--- src/rtl/median_pkg.sv ---
// Shared definitions for the 5-tap streaming median filter.
package median_pkg;
    localparam int SAMPLE_W = 6;
    localparam int TAPS     = 5;
    localparam int IDX_W    = 3;

    typedef enum logic {FILL, RUN} state_t;
    typedef logic [SAMPLE_W-1:0] sample_t;
endpackage

--- src/rtl/median_stream_5_if.sv ---
// Valid/ready stream bundle: sample input side and median output side.
interface median_stream_5_if #(parameter int WIDTH = median_pkg::SAMPLE_W);
    import median_pkg::*;

    logic             s_valid;
    logic [WIDTH-1:0] s_data;
    logic             s_ready;
    logic             m_valid;
    logic [WIDTH-1:0] m_data;
    logic [IDX_W-1:0] m_index;
    logic             m_ready;

    modport slave  (input  s_valid, s_data, m_ready,
                    output s_ready, m_valid, m_data, m_index);
    modport master (output s_valid, s_data, m_ready,
                    input  s_ready, m_valid, m_data, m_index);
endinterface

--- src/rtl/median5_rank.sv ---
// Pairwise ranking of a 5-entry window; returns the position holding rank 2.
module median5_rank
    import median_pkg::*;
#(
    parameter int WIDTH = SAMPLE_W
) (
    input  logic [WIDTH-1:0] win [TAPS],
    output logic [IDX_W-1:0] med_idx
);
    logic [IDX_W-1:0] rank [TAPS];

    // Equal values: lower position ranks smaller, so ranks are a permutation of 0..4.
    always_comb begin
        med_idx = '0;
        for (int i = 0; i < TAPS; i++) begin
            rank[i] = '0;
            for (int j = 0; j < TAPS; j++) begin
                if (j != i) begin
                    if ((win[j] < win[i]) || ((win[j] == win[i]) && (j < i)))
                        rank[i] = rank[i] + 3'd1;
                end
            end
        end
        for (int i = 0; i < TAPS; i++) begin
            if (rank[i] == 3'd2)
                med_idx = IDX_W'(i);
        end
    end
endmodule

--- src/rtl/median_stream_5.sv ---
// Streaming 5-tap median: shift window, fill/run FSM and registered output.
//   state | meaning
//   FILL  | fewer than 5 valid window entries, no output produced
//   RUN   | window full, every accepted sample yields one median
module median_stream_5
    import median_pkg::*;
#(
    parameter int WIDTH = SAMPLE_W,
    parameter int TAPS  = median_pkg::TAPS
) (
    input  logic               clk,
    input  logic               rst_n,
    input  logic               flush,
    median_stream_5_if.slave   bus
);
    state_t           state;
    logic [IDX_W-1:0] fill_cnt;
    logic [WIDTH-1:0] win     [TAPS];
    logic [WIDTH-1:0] win_nxt [TAPS];
    logic [IDX_W-1:0] med_idx;
    logic             m_valid_q;
    logic [WIDTH-1:0] m_data_q;
    logic [IDX_W-1:0] m_index_q;
    logic             accept;
    logic             produce;

    assign bus.s_ready = (!m_valid_q || bus.m_ready) && !flush;
    assign bus.m_valid = m_valid_q;
    assign bus.m_data  = m_data_q;
    assign bus.m_index = m_index_q;

    assign accept  = bus.s_valid && bus.s_ready;
    assign produce = accept && ((state == RUN) || (fill_cnt == IDX_W'(TAPS - 1)));

    // Median is taken over the window as it will look after this acceptance.
    always_comb begin
        for (int i = 0; i < TAPS - 1; i++)
            win_nxt[i] = win[i + 1];
        win_nxt[TAPS-1] = bus.s_data;
    end

    median5_rank #(.WIDTH(WIDTH)) u_rank (
        .win     (win_nxt),
        .med_idx (med_idx)
    );

    always_ff @(posedge clk or negedge rst_n) begin
        if (!rst_n) begin
            state     <= FILL;
            fill_cnt  <= '0;
            m_valid_q <= 1'b0;
            m_data_q  <= '0;
            m_index_q <= '0;
            for (int i = 0; i < TAPS; i++)
                win[i] <= '0;
        end else if (flush) begin
            state     <= FILL;
            fill_cnt  <= '0;
            m_valid_q <= 1'b0;
        end else begin
            if (accept) begin
                for (int i = 0; i < TAPS; i++)
                    win[i] <= win_nxt[i];
                case (state)
                    FILL: begin
                        fill_cnt <= fill_cnt + 3'd1;
                        if (fill_cnt == IDX_W'(TAPS - 1))
                            state <= RUN;
                    end
                    default: state <= RUN;
                endcase
            end
            if (produce) begin
                m_valid_q <= 1'b1;
                m_data_q  <= win_nxt[med_idx];
                m_index_q <= med_idx;
            end else if (m_valid_q && bus.m_ready) begin
                m_valid_q <= 1'b0;
            end
        end
    end
endmodule

--- src/flat_wrapper.sv ---
// flat-port wrapper written by rule: the top's interface ports become plain ports
module median_stream_5_flat import median_pkg::*;
#(
    parameter int WIDTH = SAMPLE_W,
    parameter int TAPS  = median_pkg::TAPS
)
  (clk, rst_n, flush, bus_s_valid, bus_s_data, bus_m_ready, bus_s_ready, bus_m_valid, bus_m_data, bus_m_index);
  median_stream_5_if #(.WIDTH(WIDTH)) bus_i ();
  input  logic clk;
  input  logic rst_n;
  input  logic flush;
  input wire logic [$bits(bus_i.s_valid)-1:0] bus_s_valid;
  input wire logic [$bits(bus_i.s_data)-1:0] bus_s_data;
  input wire logic [$bits(bus_i.m_ready)-1:0] bus_m_ready;
  output wire logic [$bits(bus_i.s_ready)-1:0] bus_s_ready;
  output wire logic [$bits(bus_i.m_valid)-1:0] bus_m_valid;
  output wire logic [$bits(bus_i.m_data)-1:0] bus_m_data;
  output wire logic [$bits(bus_i.m_index)-1:0] bus_m_index;
  assign bus_i.s_valid = bus_s_valid;
  assign bus_i.s_data = bus_s_data;
  assign bus_i.m_ready = bus_m_ready;
  assign bus_s_ready = bus_i.s_ready;
  assign bus_m_valid = bus_i.m_valid;
  assign bus_m_data = bus_i.m_data;
  assign bus_m_index = bus_i.m_index;
  median_stream_5 #(.WIDTH(WIDTH), .TAPS(TAPS)) u_core (.clk(clk), .rst_n(rst_n), .flush(flush), .bus(bus_i));
endmodule
--- config.mk ---
export PLATFORM = asap7
export DESIGN_NAME = median_stream_5_flat
export DESIGN_NICKNAME = d
export VERILOG_FILES = /design/src/rtl/median_pkg.sv /design/src/rtl/median_stream_5_if.sv /design/src/rtl/median5_rank.sv /design/src/rtl/median_stream_5.sv /design/src/flat_wrapper.sv
export SDC_FILE = /design/constraint.sdc
export NUM_CORES = 1
export LEC_CHECK = 0
export BUFFER_PORTS_ARGS = -buffer_cell BUFx2_ASAP7_75t_R
export CAP_MARGIN = 15
export CORE_MARGIN = 1.5
export CORE_UTILIZATION = 56
export CORNER = WC
export CTS_CLUSTER_DIAMETER = 5
export DETAILED_ROUTE_END_ITERATION = 16
export PLACE_DENSITY = 0.82
export SYNTH_ARGS = -nofsm -noshare
export SYNTH_HDL_FRONTEND = slang
export SYNTH_SLANG_ARGS = --single-unit
--- constraint.sdc ---
# times in ps, capacitances in fF
create_clock -name clk -period 600 [get_ports clk]
set_clock_uncertainty 5 [all_clocks]
set_input_delay 90 -clock clk [delete_from_list [all_inputs] [get_ports clk]]
set_output_delay 90 -clock clk [all_outputs]
set_load 0.5 [all_outputs]
* After elaboration in Yosys (flattened, before gate mapping) *
Cells that the tools add are included.

cells by class
  add/subtract/negate cells = 13
  $lt $le $gt $ge = 17
  eq/ne operators = 16
  muxes and demuxes = 33
  bitwise operators = 2
  reductions and logical operators = 23

operators with widths
  kind                   count
  $lt A6 B6 Y1           16
  $eq A6 B6 Y1           10
  $mux W3                17
  $add A3 B1 Y3 const B  8
  $bmux W6 S3            1
  $eq A3 B2 Y1 const B   4
  $logic_or A1 B1 Y1     12
  $mux W1                12
  $mux W6                2
  $add A1 B1 Y2 const B  4
  $reduce_and A2 Y1      3
  $ge A4 B4 Y1 const B   1
  $logic_and A1 B1 Y1    4
  $not A3 Y4             1
  $add A2 B1 Y3 const B  1
  $eq A3 B3 Y1 const B   1
  $reduce_bool A3 Y1     1
  $logic_not A1 Y1       2
  $mux W2                1
  $ne A2 B2 Y1 const B   1
  $reduce_bool A2 Y1     1
  $not A1 Y1             1

storage, ports and cells
  bits in registers = 38
  input port bits = 11
  output and inout port bits = 11
  word-level logic and storage cells = 113

* Logic depth before layout (Yosys ltp) *
Gate-level depths: netlist of the first run.

  depth after elaboration = 18
  mapped depth = 13

* Hierarchy *
From an unflattened synthesis of the first run, not the netlist that was laid out.

unflattened totals
  cell total of the unflattened synthesis = 364
  area total of the unflattened synthesis = 45.956 um2

by module, submodules not included
  module           times used  cells each  area an instance (um2)  seq. area each (um2)
  median_stream_5  1           202         28.271                  14.405
  median5_rank     1           162         17.686                  0.000

* Worst setup path after synthesis of the first run *
OpenSTA, ideal clock, no wires.

  path type = register -> register
  start = reg u_core.win[1] (netlist name)
  end = reg u_core.m_data_q[5] (netlist: u_core.bus.m_data[5])
  data arrival time = 585.3 ps
  data required time = 559.9 ps
  slack = -25.4 ps
  stages on the path, launching flop included = 12
  buffers on the path = 2
  clock period less this slack = 625.4 ps
  cell sequence = DFFASRHQNx1 -> INVx1 -> OR3x1 -> OA211x2 -> OA21x2 -> BUFx6f -> OA21x2 -> AOI22x1 -> AND4x1 -> BUFx6f -> OA211x2 -> OA31x2

between the ends
  word-level cells in the longest chain between the ends = 16
  elaborated cells on any way between the ends = 41
  those cells by class = add/sub (5); order compare (7); eq/ne (8); mux (16); bitwise (1); reduce/logical (4)

ends and longest elaborated chain
  element                                              RTL line               source
  start: declaration                                   median_stream_5.sv:18  logic [WIDTH-1:0] win [TAPS];
  start signal: indexed assignment                     median_stream_5.sv:63  win[i] <= win_nxt[i];
  $lt A6 B6 Y1 / $eq A6 B6 Y1 (equally long branches)  median5_rank.sv:19     if ((win[j] < win[i]) || ((win[j] == win[i]) && (j < i)))
  $logic_or A1 B1 Y1                                   median5_rank.sv:19
  $mux W1                                              median5_rank.sv:19
  $add A1 B1 Y2                                        median5_rank.sv:20     rank[i] = rank[i] + 3'd1;
  $mux W3                                              median5_rank.sv:19
  $add A3 B1 Y3                                        median5_rank.sv:20
  $mux W3                                              median5_rank.sv:19
  $add A3 B1 Y3                                        median5_rank.sv:20
  $mux W3                                              median5_rank.sv:19
  $eq A3 B2 Y1                                         median5_rank.sv:25     if (rank[i] == 3'd2)
  $mux W3                                              median5_rank.sv:25
  $mux W3 (*)                                          median5_rank.sv:25
  $not A3 Y4 (implied by the code) (*)                 median_stream_5.sv:75  m_data_q <= win_nxt[med_idx];
  $bmux W6 S3 (*)                                      median_stream_5.sv:75
  $mux W6 (implied by the code) (*) (2 in series)      median_stream_5.sv:75
  end signal: assignment                               median_stream_5.sv:75
  end: declaration                                     median_stream_5.sv:22  logic [WIDTH-1:0] m_data_q;

Every way passes the cells marked *; elsewhere a longest branch is shown, timed or not. The select of a mux whose other input is x is not followed.
A chain may end at the register's enable or synchronous reset.

* Final worst setup path of the first run *
  start = reg u_core.win[5] (netlist name)
  end = reg u_core.m_data_q[1] (netlist: u_core.bus.m_data[1])

The elaborated chain is that of the path after synthesis.

==> results of run 1 <==
==> logic make-up (layout without fill, tap and decap cells) <==
group / count (synthesis) / count (layout) / synth area share (%)
compound gates: 139 / 139 / 36.69
simple gates: 86 / 86 / 17.40
fa+ha+maj: 6 / 6 / 1.666
xor+xnor: 10 / 10 / 3.394
flops: 38 / 38 / 30.48
buf+inv: 66 / 176 / 10.27
other cells: 1 / 38 / 0.09256
==> per-layer routing <==
layer | wire length, um | part of all wire (%) | vias to the layer above
M2 | 372 | 34 | 2184
M6 | 0 | 0 | 0
M7 | 0 | 0 | -
M4 | 117 | 11 | 36
M3 | 575 | 53 | 295
M1 | - | - | 1497
M5 | 24 | 2.2 | 0
==> cell usage after synthesis, drive strengths merged <==
cell | number | area share [%]
AO21 | 28 | 5.2
XNOR2 | 4 | 1.4
AND2 | 11 | 2.0
OR4 | 3 | 0.65
MAJ | 6 | 1.7
AO222 | 6 | 2.2
OR2 | 6 | 1.2
TIEHI | 1 | 0.093
DFFASRHQN | 38 | 30
AO22 | 8 | 2.2
BUF | 26 | 6.2
OA222 | 1 | 0.37
AO221 | 3 | 0.93
NAND3 | 5 | 1.7
AOI211 | 4 | 1.5
NAND2 | 32 | 5.9
OA211 | 19 | 4.7
OA221 | 3 | 1.5
AOI21 | 4 | 0.99
OR3 | 4 | 0.74
XOR2 | 6 | 2.0
OA22 | 7 | 2.2
AO211 | 1 | 0.49
AND4 | 5 | 1.2
NOR3 | 2 | 0.68
OA31 | 7 | 3.2
OA21 | 40 | 8.6
AOI22 | 5 | 1.5
NOR2 | 5 | 0.93
INV | 40 | 4.1
OAI22 | 2 | 0.62
AND3 | 13 | 2.4
AOI221 | 1 | 0.43
==> cells in the final DEF, fill, tap and decap left out, drive strengths merged, types with 8 or more instances in the layout <==
cell and count:
TIEHI 38, INV 41, OA21 40, DFFASRHQN 38, AO21 28, AND3 13, NAND2 32, AO22 8
BUF 135, AND2 11, OA211 19
==> cell type report <==
cell class,instances,area (um^2)
Multi-Input combinational cell,241,28.40
Fill cell,373,21.94
Sequential cell,38,14.41
Timing Repair Buffer,129,10.41
Inverter,40,1.954
Tap cell,66,1.925
Tie cell,38,1.662
Clock buffer,6,0.5395
Clock inverter,1,0.07290
==> state kept, by name, summed over array words and instances, names as in the netlist <==
register and cells:
u_core.win 24, u_core.bus.m_valid 1, u_core.state 1, u_core.bus.m_index 3, u_core.bus.m_data 6, u_core.fill_cnt 3
==> repair_timing <==
action,CTS,global route
hold buffers,0,0
cloned,0,1
gates resized for setup,7,11
setup endpoints to repair,9,8
setup buffers,9,9
pin swaps,5,16
==> worst max path at each step <==
stage | slack, ps | cells after the start | to
2_1_floorplan | -13 | 11 | u_core.bus.m_data[5]
5_1_grt | -41 | 11 | u_core.bus.m_data[3]
3_5_place_dp | -29 | 10 | u_core.bus.m_data[4]
3_3_place_gp | -21 | 10 | u_core.bus.m_data[1]
6_report | -35 | 12 | u_core.bus.m_data[1]
4_1_cts | -22 | 11 | u_core.bus.m_data[1]
==> per-stage QoR <==
| step | hold WS, ps | power [uW] | setup TNS (ps) | std cells |
|---|---|---|---|---|
| 2_1_floorplan | 56.75 | 222.9 | -55.73 | 383 |
| 3_3_place_gp | 101.0 | 262.3 | -132.0 | 533 |
| 3_5_place_dp | 102.0 | 265.4 | -181.4 | 533 |
| 4_1_cts | 14.13 | 303.5 | -102.7 | 549 |
| 5_1_grt | 6.506 | 334.6 | -255.6 | 559 |
| 6_report | 16.91 | 324.1 | -165.8 | 559 |
==> power groups by stage <==
| stage | clock (uW) | sequential [uW] | combinational (uW) |
|---|---|---|---|
| after detailed placement | 0 | 66.5 | 199 |
| final | 30.8 | 64.9 | 228 |
| after global routing | 33.6 | 65.4 | 236 |
| after CTS | 30.9 | 64.9 | 208 |
| after floorplan | 0 | 66.2 | 157 |
| after global placement | 0 | 66.3 | 196 |
==> results, run 1 <==
- The flow ran to the end, but the final reports show violations.
- The checks that failed: setup timing.
- The remaining global-route overflow is 0.
- After detailed routing, the number of vias per cell comes to 7.177.
- The clock network burns 9.5% of the power.
- The die covers 148.5 um^2.
- The cell family with the largest share of critical-path delay is compound AO/OA/AOI/OAI gates.
- The worst register-to-register path begins at u_core.win[5].
- The number of warnings printed during yosys synthesis is 1.
- The insertion delay of the later-clocked pin in the worst-skew pair is 81 ps.
- The number of clock sinks is 38.
- The internal power is 191.1 uW.
- Setup repair after global routing could not meet its margin everywhere.
- Dividing the detail-routed wire length by the instance count gives 1.950 um.
- During I/O placement, the number of pins put on the boundary was 22.
- The count of final hold-check violations came to 0.
- The first detailed-routing pass ran for 4 iterations.
- The worst-case IR drop observed on VDD is between 2 and 3 mV.
- The number of core rows is 33.
- The CTS tree is done.
- At the end of the flow the core is filled with cells to about three quarters.
- STA puts the critical path data arrival time at ~700 ps.
- The most critical setup path has its startpoint at u_core.win[5].
- The combinational share of power is between 70% and 80%.
- The count of unresolved DRC violations after routing is 0.
- The number of cells on the worst reg-to-reg path is 12.
- Before CTS, the worst setup slack after placement is -29.17 ps.
- In the final design database the tool counted 504 nets.
- After synthesis the netlist holds a flip-flop and latch count of 38.
- The count of max-cap constraint violations is 0.
- The actual transition at the worst max-transition pin is 254.0 ps.
- The cell count after synthesis is about 350.
- The worst hold path terminates at u_core.fill_cnt[0].
- The worst setup path is launched from a flip-flop.
- The number of buffers and inverters on the critical path is 4.
- Walking the worst path, the cells encountered are BUFx3 > INVx4 > AO222x2 > AO21x1 > OA21x2 > BUFx3 > AND4x1 > AOI221x1 > BUFx6f > AND3x4 > OA211x2 > OA31x2.
- The final HPWL from detailed placement is 832.8 um.
- The M3 global-route usage is a little under a fifth.
- The layout cell share with drive strength beyond 1 is between 50% and 60%.
- The H-tree generated during clock tree synthesis spans 2 levels.
- The root buffer cell chosen for the clock tree is BUFx2_ASAP7_75t_R.
- The kind of end point of the critical path is a flip-flop.
- After layout, the worst path uses 105.8% of the clock period.
- The worst register-to-register path ends at u_core.bus.m_data[1].
- The detailed router finished its first iteration with 107 violations.
- The placed instances occupy a cell area of ~57 um^2.
- The static leakage is 0.6011 uW.
- The sequential cell fraction of total power is approximately a fifth.
- The synthesis-to-layout area growth is 25.64%.
- The final estimated routing congestion in global placement is 0.6018.
- Summing every instance area after synthesis gives 47.25 um^2.
- The number of global-route vias before repair is 3,484.
- The count of final max-slew check failures is 0.
- The vertical extent of the die is 12.19 um.
- The final layout contains routed wiring with a total length of roughly 1100 um.
- Global routing consumed, over all layers together, 8.580% of the routing resources.
- The number of nets still failing antenna checks after routing is 0.
- Entering global routing, the biggest net connects 39 pins.
- Across all setup checks in the final design, the least slack found is -35.05 ps.
- Once the floorplan was initialized, standard cells occupied 58.11% of the core.
- The worst setup path is of the reg -> reg kind.
- Summing the sequential cell areas from Yosys gives 30.48% of the chip area.
- The number of stages on the worst hold path is 2.
- The register-to-register setup slack is -35 ps.
- Clock-pin slew was measured on the worst setup and hold paths at 55 ps.
- For this design the ratio of total power to cell area is between 5000 and 6000 nW/um^2.
- The fmax is 1.575 GHz.
- The total clock buffers created by CTS is 5.
- The post-route standard cell area excluding fillers is 59.37 um^2.
- The source of the worst hold timing path is flush.
- Summed over all nets, the switching power comes to 132.3 uW.
- The delay contributed by the slowest stage of the critical path is 102 ps.
- The detailed router placed between 4,000 and 5,000 vias in this run.
- The post-route minimum period is 635.0 ps.
- The maximum fanout along the worst path is 6.
- The M4 demand-to-capacity share in global routing is roughly 1.5%.
- During placement, the flow inserted port buffers numbering 21.
- In the global route stage, M2 resource usage came out at 18.94%.
- The cell with the largest stage delay on the worst path is DFFASRHQNx1_ASAP7_75t_R.
- The number of antenna diodes in the final layout is 0.
- The number of failing setup endpoints in the final timing report is 7.
- The first global-routing pass estimated 1674 um of wire.
- The floorplan step set the die width to 12.19 um.
- The average instance in the mapped netlist occupies 0.1366 um^2.
- The critical path's most frequent cell is BUFx3_ASAP7_75t_R.
- The most utilized layer in the global route result is M2.
- The worst slew margin relative to its limit is 20.64%.
- The floorplan step defined a core boundary enclosing 81.31 um^2.
- The endpoint required time on the critical path is 648 ps.
- The switching share of power is between 40 and 50%.
- The class of the most critical hold timing path is in -> reg.
- The largest buffer count on any clock path is 2.
- The unique cell type count in the Yosys netlist is 45.
No activity file was read; power rests on OpenSTA's default activity.
==> inputs of run 2 (changes only) <==
--- a/config.mk
+++ b/config.mk
@@ -13,6 +13,8 @@
 export CTS_CLUSTER_DIAMETER = 5
 export DETAILED_ROUTE_END_ITERATION = 16
 export PLACE_DENSITY = 0.82
+export RECOVER_POWER = 100
+export REMOVE_ABC_BUFFERS = 1
 export SYNTH_ARGS = -nofsm -noshare
 export SYNTH_HDL_FRONTEND = slang
 export SYNTH_SLANG_ARGS = --single-unit
==> run 2 against run 1 <==
- critical path type unchanged
- combinational power fell by 2%
- the flow still finishes with violations (setup timing)
- largest cell class unchanged
- power shrank 0.20%
- core utilization is 0.32 points lower
- routed wire length is 0.37% higher
- die area unchanged
- largest power group unchanged
==> results, run 2 (synthesis gave the netlist of run 1 again) <==
- Internal power comes to 192.8 uW.
- The total power density per cell area is approximately 5500 nW/um^2.
- The first global-routing pass estimated 1776 um of wire.
- The actual transition at the worst max-transition pin is 263.0 ps.
- The layout cell share with drive strength beyond 1 is between 50% and 60%.
- The critical path data arrival time is between 600 and 700 ps.
- The cell family with the largest share of critical-path delay is compound AO/OA/AOI/OAI gates.
- The die covers around 150 um^2.
- Across every metal layer, demand over resource in global routing totals between 9 and 10%.
- The register-to-register setup slack is -24 ps.
- The synthesis-to-layout area growth is 25.08%.
- Summed over all nets, the switching power comes to 130.0 uW.
- The signal on the critical path passes through BUFx3 > AO222x2 > AO21x1 > OA21x2 > AND3x1 > OR4x1 > BUFx3 > NAND3x1 > BUFx6f > OA221x2 > OA31x2.
- The flow ran to the end, but the final reports show violations.
- The clock tree synthesis step divided the H-tree into 2 levels.
- Entering global routing, the biggest net connects 39 pins.
- The post-route minimum period is just over 600 ps.
- The startpoint type of the worst setup path is a flip-flop.
- Detailed placement ended at an HPWL of 847.3 um.
- The length of the first detailed-routing pass in iterations is 6.
- By startpoint and endpoint, the worst setup path is classified as reg -> reg.
- The first routing iteration left 160 violations.
- The leading cell type in the layout, fill and taps excluded is BUFx2_ASAP7_75t_R.
- The clock transition time at the flip-flop clock pins of the worst setup and hold paths is 55 ps.
- The checks that failed: setup timing.
- The worst voltage drop across the vdd grid is between 2 and 3 mV.
- The static leakage is around 0.60 uW.
- Setup repair after global routing could not meet its margin everywhere.
- The die is 12.19 um wide.
- Fill cells in the final layout number 398.
- The per-cell routed wire length is 1.971 um.
- The count of final max-slew check failures is 0.
- Summed over all failing endpoints, the final setup total negative slack is -87.71 ps.
- The relative contribution of the clock network to total power is 11.5%.
- The delay contributed by the slowest stage of the critical path is ~120 ps.
- At the later pin of the worst-skew pair, clock insertion delay measures about 80 ps.
- The initial cell density of the core is 58.11%.
- Derived from the worst setup path, the maximum achievable clock frequency is 1.603 GHz.
- The number of core rows is 33.
- The total overflow left after global routing is 0.
- The diode insertion count for antenna repair is 0.
- The clock passes through at most 2 buffers.
- CTS saw 38 sinks.
- Final hold analysis gives a worst-case slack of 16.51 ps.
- Summing internal, switching and leakage power gives roughly 320 uW.
- The period utilization is 104.0%.
- The tree is rooted in a BUFx2_ASAP7_75t_R.
- The tool flagged a number of max-cap violations equal to 0.
- The switching share of power is 40.21%.
- The top cell types in the final layout, fill and taps aside, are BUFx2_ASAP7_75t_R (96), OA21x2_ASAP7_75t_R (40), DFFASRHQNx1_ASAP7_75t_R (38), TIEHIx1_ASAP7_75t_R (38), INVx1_ASAP7_75t_R (35).
- The endpoint required time on the critical path is 648 ps.
- In this run the tightest slew margin relative to its limit is 17.82%.
- The number of global-route vias before repair is 3,623.
- After detailed routing, the number of vias per cell comes to about 7.
- The worst setup path is captured at a flip-flop.
- Sequential cells account for 19.5% of the total power.
- The routed design has roughly 1100 um of wire.
- The die is 12.19 um tall.
- Setup violations remaining at the end of the flow were counted as 6.
- The CTS tree is done.
- In this run the standard cell core region covers 81.31 um^2.
- The cell with the largest stage delay on the worst path is DFFASRHQNx1_ASAP7_75t_R.
- u_core.win holds more flip-flops than any other register.
- The net count of the finished layout is 499.
- The count of unresolved DRC violations after routing is 0.
- The sum of buffers and inverters on the critical path is 3.
- The count of final hold-check violations is 0.
- The critical path's most frequent cell is BUFx3_ASAP7_75t_R.
- The class of the most critical hold timing path is in -> reg.
- The routed layout has 4,004 vias.
- The number of nets still failing antenna checks after routing is 0.
- The count of buffers added on input and output ports is 21.
- The maximum fanout along the worst path is 7.
- The congestion estimate from routability-driven global placement came to 0.5811.
- During I/O placement, the number of pins put on the boundary was 22.
- The number of flip-flops under the largest register name is 24.
- Combinational cells account for 69.0% of the total power.
- Across all setup checks in the final design, the least slack found is -23.78 ps.
- The total clock buffers created by CTS is 5.
-- run 2: power groups by stage --
| stage | registers, uW | logic (uW) | clock network, uW |
|---|---|---|---|
| global route | 63.7 | 232 | 39.6 |
| detailed placement | 65.3 | 200 | 0 |
| CTS | 63.1 | 218 | 37.1 |
| global placement | 65.0 | 197 | 0 |
| floorplan | 70.8 | 135 | 0 |
| finish | 63.1 | 223 | 37.2 |
-- run 2: final cells by class --
type	instances	area, um^2	area share, %
repair buffers	124	10.18	17.22
flip-flops and latches	38	14.41	24.37
tie cells	38	1.662	2.812
clock buffers	8	0.8165	1.381
well taps	66	1.925	3.256
inverters	40	1.925	3.256
multi-input cells	241	28.20	47.71
-- run 2: path summary, 6_finish.rpt --
check / start / to / cells after the start
max reg2reg: u_core.win[9] / u_core.bus.m_data[0] / 11
max in group asynchronous: rst_n / u_core.win[19] / 1
min in group asynchronous: rst_n / u_core.bus.m_data[5] / 1
min: flush / u_core.fill_cnt[0] / 2
max: u_core.win[9] / u_core.bus.m_data[0] / 11
min reg2reg: u_core.bus.m_index[2] / u_core.bus.m_index[2] / 2
-- run 2: metrics by stage --
stage               util (%)  instances  cell area (um^2)  worst slack, ps
detailed placement     69.70        534             56.67           -36.51
global route           72.69        555             59.11           -27.62
CTS                    72.30        552             58.79           -15.77
finish                 72.69        555             59.11           -23.78
global placement       69.70        534             56.67           -25.14
floorplan                  -        357             45.94           -83.23
-- run 2: repair_timing --
action	4_1_cts	5_1_grt
pin swaps	12	8
hold buffers	0	0
setup buffers	10	3
endpoints found under the setup margin	9	7
gates resized for setup	9	5
-- run 2: worst reg2reg max path: stages (launching register included) --
cell and delay [ps]:
DFFASRHQNx1_ASAP7_75t_R 118, BUFx3_ASAP7_75t_R 42, AO222x2_ASAP7_75t_R 65, AO21x1_ASAP7_75t_R 35
OA21x2_ASAP7_75t_R 52, AND3x1_ASAP7_75t_R 35, OR4x1_ASAP7_75t_R 65, BUFx3_ASAP7_75t_R 39
NAND3x1_ASAP7_75t_R 27, BUFx6f_ASAP7_75t_R 40, OA221x2_ASAP7_75t_R 38, OA31x2_ASAP7_75t_R 38
-- run 2: per-layer routing --
layer	up-vias	global-route usage (%)	wire length [um]
M4	32	1.516	131
M7	-	0	0
M1	1489	-	-
M2	2166	21.01	378
M5	0	1.889	26
M3	317	19.28	559
M6	0	0	0
==> inputs of run 3 (changes only) <==
--- a/config.mk
+++ b/config.mk
@@ -17,4 +17,6 @@
 export REMOVE_ABC_BUFFERS = 1
 export SYNTH_ARGS = -nofsm -noshare
 export SYNTH_HDL_FRONTEND = slang
+export SYNTH_HIERARCHICAL = 1
+export SYNTH_MINIMUM_KEEP_SIZE = 0
 export SYNTH_SLANG_ARGS = --single-unit
==> run 3 against run 2 <==
- the run still ends with setup timing unresolved
- via count is 5.8% higher
- critical endpoint is now u_core/bus.m_data[0]
- worst setup slack got worse by 46 ps
- design area up 3.4%
- routed wire length is 5.7% higher
- highest routed layer is now M6
- sequential power increased by 3%
- die area down 2.1%
- register-to-register slack got worse by 46 ps
- hold slack improved by 5.7 ps
- clock power is 5.6% higher
- flip-flop and latch count did not move
==> results, run 3 <==
- The count of max-cap constraint violations is 0.
- The register with the most flip-flops in the layout has 24 of them.
- The most instantiated flip-flop cell in the synthesis netlist is DFFASRHQNx1_ASAP7_75t_R.
- The sum of routed wire length over all layers is 1156 um.
- The initialized floorplan defines 33 standard-cell rows.
- At the worst endpoint, the arrival time is 747 ps.
- The share of total power dissipated in the clock network is ~11%.
- The combinational share of power is 69.8%.
- Global routing finished with a remaining overflow of 0.
- Dividing the detail-routed via count by the number of cells gives 6.954.
- The count of final max-slew check failures is 0.
- The cell type with the highest aggregate area in the netlist is DFFASRHQNx1_ASAP7_75t_R.
- Yosys attributes the largest share of cell area to DFFASRHQNx1_ASAP7_75t_R (31%), NAND2x1_ASAP7_75t_R (7.8%), AO21x1_ASAP7_75t_R (6.5%).
- Entering global routing, the biggest net connects 29 pins.
- The number of clock sinks is 38.
- TritonCTS built the clock tree.
- The final route contains roughly 4,200 vias.
- The setup check on the worst reg-to-reg path leaves a slack of -70 ps.
- After detailed routing, the number of remaining DRC violations is 0.
- The number of global-route vias before repair is 3,786.
- By count the netlist is led by INVx1_ASAP7_75t_R (61), NAND2x1_ASAP7_75t_R (41), DFFASRHQNx1_ASAP7_75t_R (38).
- Timing would allow up to 1.492 GHz.
- By instance count, the leading cell after synthesis is INVx1_ASAP7_75t_R.
- The total of buffers placed on input and output ports is 21.
- The diode insertion count for antenna repair is 0.
- Clock-pin slew was measured on the worst setup and hold paths at 68 ps.
- At the pin with the least slew margin, the transition time is roughly 190 ps.
- The kind of end point of the critical path is a flip-flop.
- For this run, the number of standard cells in the final layout without fillers is 609.
- Summed over all nets, the switching power comes to 136.9 uW.
- The wire length on M4 is 118 um.
- The top-level port count is 22.
- The first-pass GRT wire length is between 1500 and 2000 um.
- The async set-reset flop share out of synthesis is 100.0%.
- The synthesis-to-layout area growth is 33.00%.
- The number of warnings printed during yosys synthesis is 34.
- The clock root buffer is BUFx2_ASAP7_75t_R.
- The total clock buffers created by CTS is 5.
- The area occupied by multi-input gates is 27.13 um^2.
- The number of DRC markers after the initial detailed-route iteration is around 140.
- The final reports fail on setup timing.
- The library cells used most frequently in the layout, excluding fill and tap cells, are BUFx2_ASAP7_75t_R (121), INVx1_ASAP7_75t_R (42), NAND2x1_ASAP7_75t_R (41).
- The area used by sequential logic in the layout is 14.41 um^2.
- In the synthesized netlist, the number of instances is ~360.
- For this design the ratio of total power to cell area is 5643 nW/um^2.
- After legalization and detailed placement, the total HPWL measured 890 um.
- The analysis attributes to cell leakage a power of 0.6241 uW.
- A synthesized cell averages 0.1263 um^2.
- The largest buffer count on any clock path is 2.
- Detailed routing placed a total of roughly 640 um of wire on M3.
- The startpoint type of the worst setup path is a flip-flop.
- The per-cell routed wire length is 1.898 um.
- Setup violations remaining at the end of the flow were counted as 7.
- The worst path uses 111.7% of the clock period.
- The detail route stage leaves a number of antenna-violating nets equal to 0.
- In the final routing, the length of wire on M2 measures a little under 400 um.
- The class of the most critical hold timing path is in -> async.
- The library cell used most frequently in the layout, excluding fill and tap cells, is BUFx2_ASAP7_75t_R.
- Routability-driven placement finished with a final weighted congestion of 0.5904.
- In this run, placement finished with an instance count of 586.
- At the later pin of the worst-skew pair, clock insertion delay measures ~85 ps.
- The initial utilization of the core area, before any placement, comes to 57.19%.
- Of all nets on the critical path, the largest fanout is 8.
- CTS built an H-tree with a depth of 2.
- Across all setup checks in the final design, the least slack found is -70.13 ps.
- The die area is 145.4 um^2.
- After layout, the design draws a total of 344.9 uW.
- For this run, the total global-route usage over all layers was measured as 9.262%.
- The flow ran to the end, but the final reports show violations.
- The top-area cell type share of the netlist area is between 30% and 40%.
- Setup repair after global routing could not meet its margin everywhere.
- The register name with the most flops is u_core/win.
- The cell area that synthesis handed to floorplanning was 45.96 um^2.
- The first detailed-routing pass ran for 6 iterations.
- For this run, the post-layout net count is 553.
- The vertical extent of the die is 12.06 um.
- The count of final hold-check violations is 0.
- The core region is 80.35 um^2.
- The internal power is between 200 and 250 uW.
- For the finished layout, the period the worst path requires is 670.1 ps.
- The critical path is of the reg -> reg type.
- Counting the fill cells in the layout gives between 300 and 400.
- Sequential cells were found to cover about a third of the synthesized design area.
- The number of synthesized register bits is 38.
- The worst slew margin relative to its limit is a little over two fifths.
- STA puts the critical path data required time at 676 ps.
- In this run, distinct cell masters in the synthesized netlist total 42.
- Sequential cells account for 18.8% of the total power.
- The layout cell share with drive strength beyond 1 is between 50% and 60%.
- From left edge to right edge, the die measures around 12 um.
- Across the VDD grid, the largest voltage drop is 2.532 mV.
- The switching share of power is 39.68%.
## run 3: cell type report
class	count	area share, %
clock inverter	1	0.1431
inverter	70	5.773
multi-input combinational	242	44.39
sequential	38	23.57
timing repair buffer	147	19.04
clock buffer	7	1.217
tap	66	3.149
tie	38	2.719
## run 3: final timing paths
kind / from / cells after the start / to
setup / recovery: u_core/win[1] / 13 / u_core/bus.m_data[0]
hold / removal: rst_n / 2 / u_core/win[20]
setup reg to reg: u_core/win[1] / 13 / u_core/bus.m_data[0]
hold reg to reg: u_core/bus.m_index[1] / 2 / u_core/bus.m_index[1]
max in group asynchronous: rst_n / 3 / u_core/win[3]
min in group clk: bus_m_ready / 3 / u_core/bus.m_valid
## run 3: stage by stage
| step | setup WS, ps | util (%) | cell area (um^2) | hold WS (ps) | setup TNS, ps |
|---|---|---|---|---|---|
| 2_1_floorplan | -103.2 | - | 46.19 | 56.75 | -585.5 |
| 4_1_cts | -67.32 | 74.16 | 59.59 | 1.998 | -377.8 |
| 5_1_grt | -79.28 | 76.07 | 61.12 | 24.13 | -466.9 |
| 6_report | -70.13 | 76.07 | 61.12 | 22.23 | -393.8 |
| 3_3_place_gp | -66.54 | 72.58 | 58.32 | 97.05 | -360.3 |
| 3_5_place_dp | -75.39 | 72.58 | 58.32 | 97.64 | -410.9 |
## run 3: metal layers
layer / global-route usage, % / part of all wire [%] / up-vias
M3: 21.23 / 55 / 312
M6: 0 / 0.087 / 0
M7: 0 / 0 / -
M2: 20.02 / 33 / 2304
M1: - / - / 1590
M5: 0.8909 / 0.95 / 2
M4: 2.081 / 10 / 27
## run 3: power by group through the flow
stage | clock network, uW | logic [uW] | registers, uW
5_1_grt | 40.7 | 249 | 65.2
3_5_place_dp | 0 | 217 | 65.3
2_1_floorplan | 0 | 147 | 66.2
3_3_place_gp | 0 | 213 | 65.1
6_report | 39.3 | 241 | 64.7
4_1_cts | 39.0 | 222 | 64.4
## run 3: kinds of logic after synthesis
kind of cell | synth area share (%)
simple gates | 17.67
fa+ha+maj | 1.142
buf+inv | 10.09
compound gates | 36.80
other cells | 0.09518
xor+xnor | 2.855
flops | 31.35
## run 3: critical path: stages (launching register included)
cell	delay, ps
DFFASRHQNx1_ASAP7_75t_R	111
INVx2_ASAP7_75t_R	26
NOR2x1_ASAP7_75t_R	26
AO222x2_ASAP7_75t_R	64
AO21x1_ASAP7_75t_R	40
AOI21x1_ASAP7_75t_R	37
AND4x1_ASAP7_75t_R	52
AO221x1_ASAP7_75t_R	37
AO211x2_ASAP7_75t_R	53
BUFx6f_ASAP7_75t_R	40
NAND2x1_ASAP7_75t_R	15
OA211x2_ASAP7_75t_R	56
OA211x2_ASAP7_75t_R	49
AO221x2_ASAP7_75t_R	55
## run 3: repair_timing
action | in CTS | in global routing
hold buffers | 0 | 1
pin swaps | 17 | 9
setup endpoints to repair | 7 | 8
setup buffers | 3 | 10
cloned | 0 | 1
hold endpoints to repair | 0 | 1
gates resized for setup | 15 | 21
